## src/rtl/mem_stage_pkg.sv

```systemverilog
// Shared encodings for the MEM-stage responder: FSM states, operation codes
// and the wait-counter width.
package mem_stage_pkg;

  typedef enum logic [1:0] {
    S_IDLE   = 2'd0,
    S_ACCESS = 2'd1,
    S_DONE   = 2'd2
  } state_t;

  typedef enum logic [1:0] {
    OP_NONE  = 2'b00,
    OP_LOAD  = 2'b01,
    OP_STORE = 2'b10,
    OP_RSVD  = 2'b11
  } op_t;

  localparam int CTR_W = 8;

  function automatic logic is_mem_op(input logic [1:0] op);
    return (op == OP_LOAD) || (op == OP_STORE);
  endfunction

endpackage

```

## src/rtl/mem_wait_ctr.sv

```systemverilog
// Saturating 8-bit wait counter for the MEM stage; expired_o flags the cycle
// whose increment brings the count to TIMEOUT.
module mem_wait_ctr
  import mem_stage_pkg::*;
#(
  parameter int TIMEOUT = 15
) (
  input  logic clk,
  input  logic rst_n,
  input  logic clr_i,
  input  logic en_i,
  output logic expired_o
);

  localparam logic [CTR_W-1:0] TIMEOUT_CNT = CTR_W'(TIMEOUT);

  logic [CTR_W-1:0] cnt_q, cnt_d;

  // NOTE: every always_comb output gets a default first so no path can infer a latch.
  always_comb begin
    cnt_d = cnt_q;
    if (clr_i) begin
      cnt_d = '0;
    end else if (en_i && (cnt_q != {CTR_W{1'b1}})) begin
      cnt_d = cnt_q + {{(CTR_W-1){1'b0}}, 1'b1};
    end
  end

  // Looking at cnt_d lets the FSM abort on the edge that completes the
  // TIMEOUT-th wait cycle rather than one cycle later.
  assign expired_o = (cnt_d == TIMEOUT_CNT);

  // NOTE: sequential state uses non-blocking assignments so all flops update together.
  always_ff @(posedge clk or negedge rst_n) begin
    if (!rst_n) begin
      cnt_q <= '0;
    end else begin
      cnt_q <= cnt_d;
    end
  end

endmodule

```

## src/rtl/mem_stage_responder.sv

```systemverilog
// MEM-stage responder: turns an enmem pulse into a req/ack data-memory access.
// Optional access timeout is enabled by defining MEM_STAGE_TIMEOUT_EN.
module mem_stage_responder
  import mem_stage_pkg::*;
#(
  parameter int ADDR_W  = 8,
  parameter int DATA_W  = 16,
  parameter int TIMEOUT = 15
) (
  input  logic              clk,
  input  logic              rst_n,
  input  logic              enmem,
  input  logic [1:0]        op,
  input  logic [ADDR_W-1:0] addr,
  input  logic [DATA_W-1:0] wdata,
  output logic              mem_req,
  output logic              mem_we,
  output logic [ADDR_W-1:0] mem_addr,
  output logic [DATA_W-1:0] mem_wdata,
  input  logic [DATA_W-1:0] mem_rdata,
  input  logic              mem_ack,
  output logic [DATA_W-1:0] rdata_out,
  output logic              done,
  output logic              stall,
  output logic              err_timeout,
  output logic              err_overrun
);

  if (TIMEOUT < 1 || TIMEOUT > 255) begin : g_bad_timeout
    $error("mem_stage_responder: TIMEOUT must be in 1..255");
  end

  state_t            state_q;
  logic              mem_req_q;
  logic              mem_we_q;
  logic [ADDR_W-1:0] mem_addr_q;
  logic [DATA_W-1:0] mem_wdata_q;
  logic [DATA_W-1:0] rdata_q;
  logic              done_q;
  logic              err_timeout_q;
  logic              err_overrun_q;
  logic              start_access;
  logic              timeout_hit;

  assign start_access = (state_q == S_IDLE) && enmem && is_mem_op(op);
  assign stall        = start_access || (state_q == S_ACCESS);

`ifdef MEM_STAGE_TIMEOUT_EN
  mem_wait_ctr #(
    .TIMEOUT(TIMEOUT)
  ) u_wait_ctr (
    .clk      (clk),
    .rst_n    (rst_n),
    .clr_i    (state_q != S_ACCESS),
    .en_i     (state_q == S_ACCESS),
    .expired_o(timeout_hit)
  );
`else
  assign timeout_hit = 1'b0;
`endif

  // NOTE: the data-path registers are reset too, because rdata_out and the
  // request fields must read 0 straight out of reset.
  always_ff @(posedge clk or negedge rst_n) begin
    if (!rst_n) begin
      state_q       <= S_IDLE;
      mem_req_q     <= 1'b0;
      mem_we_q      <= 1'b0;
      mem_addr_q    <= '0;
      mem_wdata_q   <= '0;
      rdata_q       <= '0;
      done_q        <= 1'b0;
      err_timeout_q <= 1'b0;
      err_overrun_q <= 1'b0;
    end else begin
      done_q        <= 1'b0;
      err_timeout_q <= 1'b0;
      err_overrun_q <= 1'b0;
      unique case (state_q)
        S_IDLE: begin
          if (enmem) begin
            if (is_mem_op(op)) begin
              mem_req_q   <= 1'b1;
              mem_we_q    <= (op == OP_STORE);
              mem_addr_q  <= addr;
              mem_wdata_q <= wdata;
              state_q     <= S_ACCESS;
            end else begin
              done_q  <= 1'b1;
              state_q <= S_DONE;
            end
          end
        end
        S_ACCESS: begin
          err_overrun_q <= enmem;
          // An ack that lands on the expiry cycle still completes normally.
          if (mem_ack) begin
            mem_req_q <= 1'b0;
            if (!mem_we_q) rdata_q <= mem_rdata;
            done_q  <= 1'b1;
            state_q <= S_DONE;
          end else if (timeout_hit) begin
            mem_req_q     <= 1'b0;
            err_timeout_q <= 1'b1;
            done_q        <= 1'b1;
            state_q       <= S_DONE;
          end
        end
        S_DONE: begin
          err_overrun_q <= enmem;
          state_q       <= S_IDLE;
        end
        default: state_q <= S_IDLE;
      endcase
    end
  end

  assign mem_req     = mem_req_q;
  assign mem_we      = mem_we_q;
  assign mem_addr    = mem_addr_q;
  assign mem_wdata   = mem_wdata_q;
  assign rdata_out   = rdata_q;
  assign done        = done_q;
  assign err_timeout = err_timeout_q;
  assign err_overrun = err_overrun_q;

endmodule

```

## config.mk

```make
export PLATFORM = ihp-sg13g2
export DESIGN_NAME = mem_stage_responder
export DESIGN_NICKNAME = d
export VERILOG_FILES = /design/src/rtl/mem_stage_pkg.sv /design/src/rtl/mem_wait_ctr.sv /design/src/rtl/mem_stage_responder.sv
export SDC_FILE = /design/constraint.sdc
export NUM_CORES = 1
export LEC_CHECK = 0
export BUFFER_PORTS_ARGS = -buffer_cell sg13g2_buf_1
export CAP_MARGIN = 20
export CORE_MARGIN = 20
export CORE_UTILIZATION = 51
export CTS_BUF_LIST = sg13g2_buf_4 sg13g2_buf_8 sg13g2_buf_16
export CTS_CLUSTER_SIZE = 8
export DETAILED_ROUTE_END_ITERATION = 8
export GPL_TIMING_DRIVEN = 0
export PLACE_DENSITY = 0.86
export SETUP_SLACK_MARGIN = 0.1
export SLEW_MARGIN = 20
export SYNTH_ARGS = -nofsm -noshare
export SYNTH_HDL_FRONTEND = slang
export SYNTH_SLANG_ARGS = --single-unit
```

## constraint.sdc

```tcl
create_clock -name clk -period 2 [get_ports clk]
set_clock_uncertainty 0.05 [all_clocks]
set_input_delay 0.2 -clock clk [delete_from_list [all_inputs] [get_ports clk]]
set_output_delay 0.2 -clock clk [all_outputs]
set_load 0.01 [all_outputs]
```

## Word-level counts from Yosys, hierarchy flattened

Index checks and enable logic that the tools add are counted.

| storage, ports and cells | value |
|---|---|
| register bits | 46 |
| bits of input ports | 46 |

| operators by class | value |
|---|---|
| multiplexer cells | 13 |
| equality and inequality tests | 7 |
| reductions and logical operators | 11 |
| bitwise operators | 1 |

Operators with widths:

| kind | count |
|---|---|
| $mux 1 | 7 |
| $mux 2 | 3 |
| $reduce_and 3->1 | 2 |
| $eq 2x1->1 const B | 2 |
| $eq 2x2->1 const B | 2 |
| $ne 2x2->1 const B | 2 |
| $pmux 1 s2 | 2 |
| $pmux 2 s2 | 1 |
| $reduce_and 4->1 | 1 |
| $logic_and 1x1->1 | 2 |
| $logic_not 2->1 | 1 |
| $logic_or 1x1->1 | 2 |
| $ne 2x1->1 const B | 1 |
| $reduce_and 2->1 | 1 |
| $reduce_bool 2->1 | 1 |
| $reduce_or 2->1 | 1 |
| $not 1->1 | 1 |

## Depth between registers and ports, before layout

Gate-level depths: netlist (run 1).

| depth | value |
|---|---|
| depth in word-level cells | 5 |
| gate-level depth with buffers | 5 |
| gate-level depth less buffers | 3 |

## Least setup slack after synthesis (run 1)

Ideal clock, no wire load.

| timing | value |
|---|---|
| kind | reg-to-reg |
| start | register state_q[1] |
| end | register rdata_q[10] (netlist: rdata_out[10]) |
| required time | 1828 ps |
| arrival time | 825 ps |
| slack | 1003 ps |
| cell stages (with the launch flop) | 5 |
| library setup time | 122 ps |
| buffers on the path | 1 |
| cell sequence | dfrbpq_1 > nand3b_1 > nor2_2 > buf_8 > mux2_1 |

| between the ends | value |
|---|---|
| cells in the longest elaborated chain, start to end | 2 |

RTL lines:

| item | line | source |
|---|---|---|
| start: declaration | mem_stage_responder.sv:33 | `state_t state_q;` |
| start signal: assignment | mem_stage_responder.sv:66 | `state_q <= S_IDLE;` |
| start signal: assignment | mem_stage_responder.sv:87 | `state_q <= S_ACCESS;` |
| start signal: assignment | mem_stage_responder.sv:90 | `state_q <= S_DONE;` |
| $eq 2x1->1 | mem_stage_responder.sv:79 | `unique case (state_q)` |
| $reduce_and 3->1 (no source line) | n/a |  |
| end signal: assignment | mem_stage_responder.sv:99 | `if (!mem_we_q) rdata_q <= mem_rdata;` |
| end: declaration | mem_stage_responder.sv:38 | `logic [DATA_W-1:0] rdata_q;` |

Every way passes these cells.
A chain may end at the register's enable or synchronous reset.

## Worst setup path after layout (run 1)

| timing | value |
|---|---|
| start | register state_q[0] |
| end | output stall |

| between the ends | value |
|---|---|
| cells in the longest elaborated chain, start to end | 4 |
| elaborated cells on any way between the ends | 5 |
| classes of those cells | eq/ne: 1; reduce/logical: 4 |

RTL lines:

| item | line | source |
|---|---|---|
| $logic_not 2->1 | mem_stage_responder.sv:45 | `assign start_access = (state_q == S_IDLE) && enmem && is_mem_op(op);` |
| $logic_and 1x1->1 (2 in a row) | mem_stage_responder.sv:45 |  |
| $logic_or 1x1->1 * | mem_stage_responder.sv:46 | `assign stall = start_access \|\| (state_q == S_ACCESS);` |
| end: declaration | mem_stage_responder.sv:24 | `output logic stall,` |

Every way passes the cells marked *; elsewhere a longest branch is shown, timed or not.

==> results.toml, run 1 <==
[layout]
final_common_cell = "buf_1"
instances_no_fill = 229
final_cell_mix = "buf_1 (103), dfrbpq_1 (46), mux2_1 (34)"
drive_above_1_share_pct = 9.61
fin_area_mm2 = 0.00420
final-seq-area_mm2 = 0.00225
multi_input_area_um2 = 938
diodes = 0
syn_to_final_growth_pct = 26.9
nets = 275
final_core_util_pct = 69.3
fillers = 271

[synth]
synthCells = 115
synthDistinctLibCells = 22
ys_ff_latch = 46
synth_warnings = 1
ys_seq_area_share_pct = 68.1
syn-cell-area_mm2 = 0.00331
syn_area_per_cell_um2 = 28.8
synth_nets = 161

[grt]
busiest_layer = "Metal2"
antenna_found_initial = 0
use_metal3_pct = 9.84
grt.total_usage_pct = 6.63
grt_pass1_wl_mm = 9.95
use_metal4_pct = 0
globalRouteOverflowTotal = 0
grt_start_max_net_pins = 9
grt_pass1_vias = 1344
use_metal2_pct = 17.7

[clock_network]
path_clk_slew_ns = 0.04
clock_sinks = 46
cts_buffers = 9
clkLatencyLatePin_ns = 0.22
cts_buffer_depth = 2
cts_tree = "built"
hold_buffers = 0
cts-root-buf = "buf_4"
htree_levels = 3

[timing]
rsz0062_at_grt = "false"
fmax_mhz = 583
drv_fanout = 0
finalMaxSlewViolations = 0
worst_pin_slew_ns = 0.230
fin_crit_sh_pct = 85.7
worst_hold_slack_ns = 0.101
setup_viol = 0
fin_ws_ns = 0.285
slew_headroom_pct = 90.8
hold_viol_final = 0
final.min_clock_period_ns = 1.71
setup_tns_ns = 0

[setup_path]
cp_max_fo = 8
crit_path_top_delay_cell = "dfrbpq_1"
r2r_cells = 7
cp.depth = 8
required_ns = 1.75
cp_top_family = "buffers and inverters"
path_cells = "nand2b_1, nor3_2, buf_4, buf_2, buf_8, buf_1, nand2b_1, buf_1"
crit_arrival_ns = 1.46
cp.buffers_inverters = 5
max_stage_delay_ns = 0.22
r2r_setup_slack_ns = 0.59
critPathLaunchType = "register"
crit_path_end_kind = "primary output"
path_class = "register to primary output"

[pwr]
p_leak_nw = 144
power_density_mw_per_mm2 = 690
ir_drop_mv = 3.41
p_total_mw = 2.90

[placed_design]
place_area_mm2 = 0.00406
place_congestion = 0.535
io_buffers = 90
dp_cells = 218
pre_cts_ws_ns = 0.302
dp_hpwl_mm = 5.71

[floorplan]
die_x_um = 121
die_height_um = 121
core_area_mm2 = 0.00606
die_area_mm2 = 0.0145
n_tap_cell = 0
io_pins = 92
row_count = 20
start_util_pct = 54.6

[routing]
antenna_left = 0
dr_total_vias = 1178
drc = 0
drt_iter0_drc = 41
firstDrtPassIters = 4
routed_wl_mm = 6.78
wl_per_cell_um = 29.6
viasPerCell = 5.14

[min_path]
worstHoldPathCells = 3
min_path_type = "primary input to register"

[job]
max-cap-violations = 0

[status]
outcome = "completed"
==> final timing paths <==
path,endpoint,startpoint
max,stall,state_q[0]
min,err_overrun,enmem
max reg2reg,mem_wdata[12],state_q[0]
min reg2reg,mem_addr[3],mem_addr[3]
max in group asynchronous,rdata_out[7],rst_n
min in group asynchronous,rdata_out[9],rst_n
==> synth_stat cells <==
cell type / count / area share [%]
nor2_1: 3 / 0.66
nand3b_1: 1 / 0.38
a22oi_1: 1 / 0.33
o21ai_1: 2 / 0.55
inv_1: 3 / 0.49
tielo: 1 / 0.22
nor2b_1: 1 / 0.27
nand4_1: 1 / 0.33
mux2_1: 34 / 19
a21oi_1: 1 / 0.27
nor3_2: 1 / 0.49
nor2_2: 1 / 0.33
buf_4: 1 / 0.44
a21o_1: 1 / 0.38
or2_1: 1 / 0.27
buf_1: 1 / 0.22
dfrbpq_1: 46 / 68
mux2_2: 6 / 3.6
nand2b_1: 4 / 1.1
buf_8: 3 / 2.1
xnor2_1: 1 / 0.44
nand3_1: 1 / 0.27
==> cells by family after synthesis <==
kind of cell | Yosys count | share of synthesized area (%)
xor+xnor | 1 | 0.439
flops | 46 | 68.1
compound gates | 5 | 1.53
simple gates | 14 | 4.11
other cells | 1 | 0.219
buf+inv | 8 | 3.29
mux | 40 | 22.3
==> area by class of cell <==
class	instances	area share (%)
clock inverters	2	0.259
inverters	3	0.389
flip-flops and latches	46	53.7
plain buffers	5	2.20
clock buffers	9	3.11
multi-input cells	60	22.3
repair buffers	103	17.8
tie cells	1	0.173
==> report_power, final <==
| group | switching [mW] | internal (mW) | total [mW] |
|---|---|---|---|
| Clock | 0.189 | 0.168 | 0.357 |
| Combinational | 0.296 | 0.355 | 0.652 |
| Sequential | 0.121 | 1.77 | 1.89 |
==> tightest hold or removal path: cells and delay by family <==
kind	cells	cell delay, ns
AOI/OAI and AO/OA	1	0.03
buffers and inverters	2	0.11
==> flip-flops by register name, summed over array words and instances (netlist names) <==
name	flops
done	1
err_overrun	1
mem_addr	8
mem_req	1
mem_wdata	16
mem_we	1
rdata_out	16
state_q	2
==> layer usage <==
metal	part of all wire, %	routed length (um)	up-vias
Metal3	43	2900	6
Metal2	57	3870	510
Metal4	0.21	14	0
Metal5	0	0	-
Metal1	-	-	662
==> timing repair <==
action,in CTS,in global routing
setup endpoints to repair,0,1
setup buffers,0,0
resized for setup,0,1
endpoints found under the hold margin,0,0
No activity file was read; power rests on OpenSTA's default activity.
==> run 2: changes to the inputs <==
--- a/config.mk
+++ b/config.mk
@@ -14,6 +14,7 @@
 export DETAILED_ROUTE_END_ITERATION = 8
 export GPL_TIMING_DRIVEN = 0
 export PLACE_DENSITY = 0.86
+export RECOVER_POWER = 100
 export SETUP_SLACK_MARGIN = 0.1
 export SLEW_MARGIN = 20
 export SYNTH_ARGS = -nofsm -noshare
==> run 2 against run 1 <==
  * Critical path depth stayed put
  * Design area shrank 0.65%
  * Global-route usage unchanged
  * Worst hold slack worse by 0.00084 ns
  * Die area stayed put
  * Count of clock-buffer cells in the layout unchanged
  * Highest routed layer unchanged
==> results.toml, run 2 (synthesis gave the netlist of run 1 again) <==
[status]
outcome = "completed"

[pwr]
p_switching_mw = 0.603
sequentialPowerShare_pct = 65.3
p_leak_nw = 144
power.share.clock_pct = 12.4
pwr-share-comb_pct = 22.3
power_density_mw_per_mm2 = 692
ir_drop_mv = 3.41
sw_frac_of_total_pct = 20.9
intPower_mw = 2.29

[timing]
setup_tns_ns = 0
final.min_clock_period_ns = 1.75
fin_crit_sh_pct = 87.4
worst_pin_slew_ns = 0.429
drv_fanout = 0
setup_viol = 0
finalMaxSlewViolations = 0
fmax_mhz = 572
rsz0062_at_grt = "false"
hold_viol_final = 0
fin_ws_ns = 0.252
slew_headroom_pct = 82.9

[grt]
antenna_found_initial = 0
globalRouteOverflowTotal = 0
grt_start_max_net_pins = 9
grt_pass1_wl_mm = 9.95
grt.total_usage_pct = 6.63
grt_pass1_vias = 1344

[layout]
nets = 275
diodes = 0
final_common_cell = "buf_1"
fillers = 275
final_cell_mix = "buf_1 (104), dfrbpq_1 (46), mux2_1 (34)"
drive_above_1_share_pct = 8.30
syn_to_final_growth_pct = 26.1

[routing]
routed_wl_mm = 6.78
dr_total_vias = 1179
metal2Wirelength_mm = 3.84
viasPerCell = 5.15
drt_iter0_drc = 45
routed-wl-metal4_um = 26
antenna_left = 0
drc = 0
wl_per_cell_um = 29.6
route.metal3.wl_mm = 2.91
firstDrtPassIters = 4

[floorplan]
die_x_um = 121
row_count = 20
core_area_mm2 = 0.00606
start_util_pct = 54.6
io_pins = 92
die_height_um = 121
die_area_mm2 = 0.0145
n_tap_cell = 0

[setup_path]
critPathLaunchType = "register"
path_cells = "nand2b_1, nor3_1, buf_4, buf_2, buf_8, buf_1, nand2b_1, buf_1"
rr_startpoint = "state_q[1]"
r2r-end = "rdata_out[10]"
crit_path_top_delay_cell = "dfrbpq_1"
r2r_setup_slack_ns = 0.48
r2r_cells = 5
crit_arrival_ns = 1.50
cp_max_fo = 8
crit_path_end_kind = "primary output"
required_ns = 1.75
path_class = "register to primary output"
max_stage_delay_ns = 0.22

[clock_network]
path_clk_slew_ns = 0.04
cts_setup_buffers = 0
htree_levels = 3
cts_buffers = 9
clkLatencyLatePin_ns = 0.22
cts-root-buf = "buf_4"
cts_tree = "built"
cts_buffer_depth = 2
clock_sinks = 46

[placed_design]
dp_hpwl_mm = 5.71
io_buffers = 90
place_congestion = 0.535
pre_cts_ws_ns = 0.302

[min_path]
hold_start = "enmem"
worstHoldPathCells = 3
min_path_type = "primary input to register"
hold_end = "err_overrun"

[job]
max-cap-violations = 0
-- run 2: cell count changes in the layout (fill, tap and decap cells not counted) --
cell	before	now
buf_1	103	104
buf_8	3	2
nor2_1	3	4
nor2_2	1	0
nor3_1	0	1
nor3_2	1	0
-- run 2: worst max path at each step --
| stage | startpoint | endpoint | cells after the start |
|---|---|---|---|
| global placement | rst_n | done | 1 |
| CTS | state_q[0] | stall | 8 |
| detailed placement | op[1] | stall | 9 |
| global route | state_q[0] | stall | 8 |
| floorplan | state_q[1] | rdata_out[10] | 4 |
| finish | state_q[0] | stall | 8 |
-- run 2: area by class of cell --
type / instances / area [um^2] / share of cell area, %
Sequential cell: 46 / 2250 / 54.0
Multi-Input combinational cell: 60 / 927 / 22.2
Timing Repair Buffer: 103 / 749 / 18.0
Clock buffer: 9 / 131 / 3.13
Buffer: 5 / 76.2 / 1.83
Inverter: 3 / 16.3 / 0.391
Clock inverter: 2 / 10.9 / 0.261
Tie cell: 1 / 7.26 / 0.174
-- run 2: power by group through the flow --
stage / Sequential, mW / Clock (mW) / Combinational, mW
after floorplan: 1.97 / 0 / 0.269
after global routing: 1.92 / 0.401 / 0.708
after detailed placement: 1.91 / 0 / 0.668
after CTS: 1.89 / 0.368 / 0.670
after global placement: 1.89 / 0 / 0.647
final: 1.89 / 0.357 / 0.645
-- run 2: timing repair --
item | CTS | global route
setup endpoints to repair | 0 | 1
resized for setup | 0 | 1
hold buffers | 0 | 0
-- run 2: worst max-delay path, delay by kind of cell (launching register included) --
| kind | cells | cell delay [ns] |
|---|---|---|
| buf+inv | 5 | 0.69 |
| flops | 1 | 0.22 |
| simple gates | 3 | 0.36 |
-- run 2: routing by layer --
layer	track usage (%)	part of all wire, %	up-vias
Metal2	17.7	57	508
Metal4	0	0.38	0
Metal3	9.84	43	8
Metal1	-	-	663
Metal5	0	0	-
-- run 2: metrics by stage --
| stage | hold slack, ns | cell area (um^2) | power [mW] | std cells | util [%] |
|---|---|---|---|---|---|
| finish | 0.101 | 4170 | 2.89 | 229 | 68.8 |
| global route | 0.0852 | 4170 | 3.03 | 229 | 68.8 |
| CTS | 0.0903 | 4200 | 2.93 | 229 | 69.3 |
| detailed placement | 0.259 | 4060 | 2.57 | 218 | 66.9 |
| global placement | 0.248 | 3960 | 2.54 | 205 | 65.4 |
| floorplan | 0.229 | 3310 | 2.24 | 115 | - |
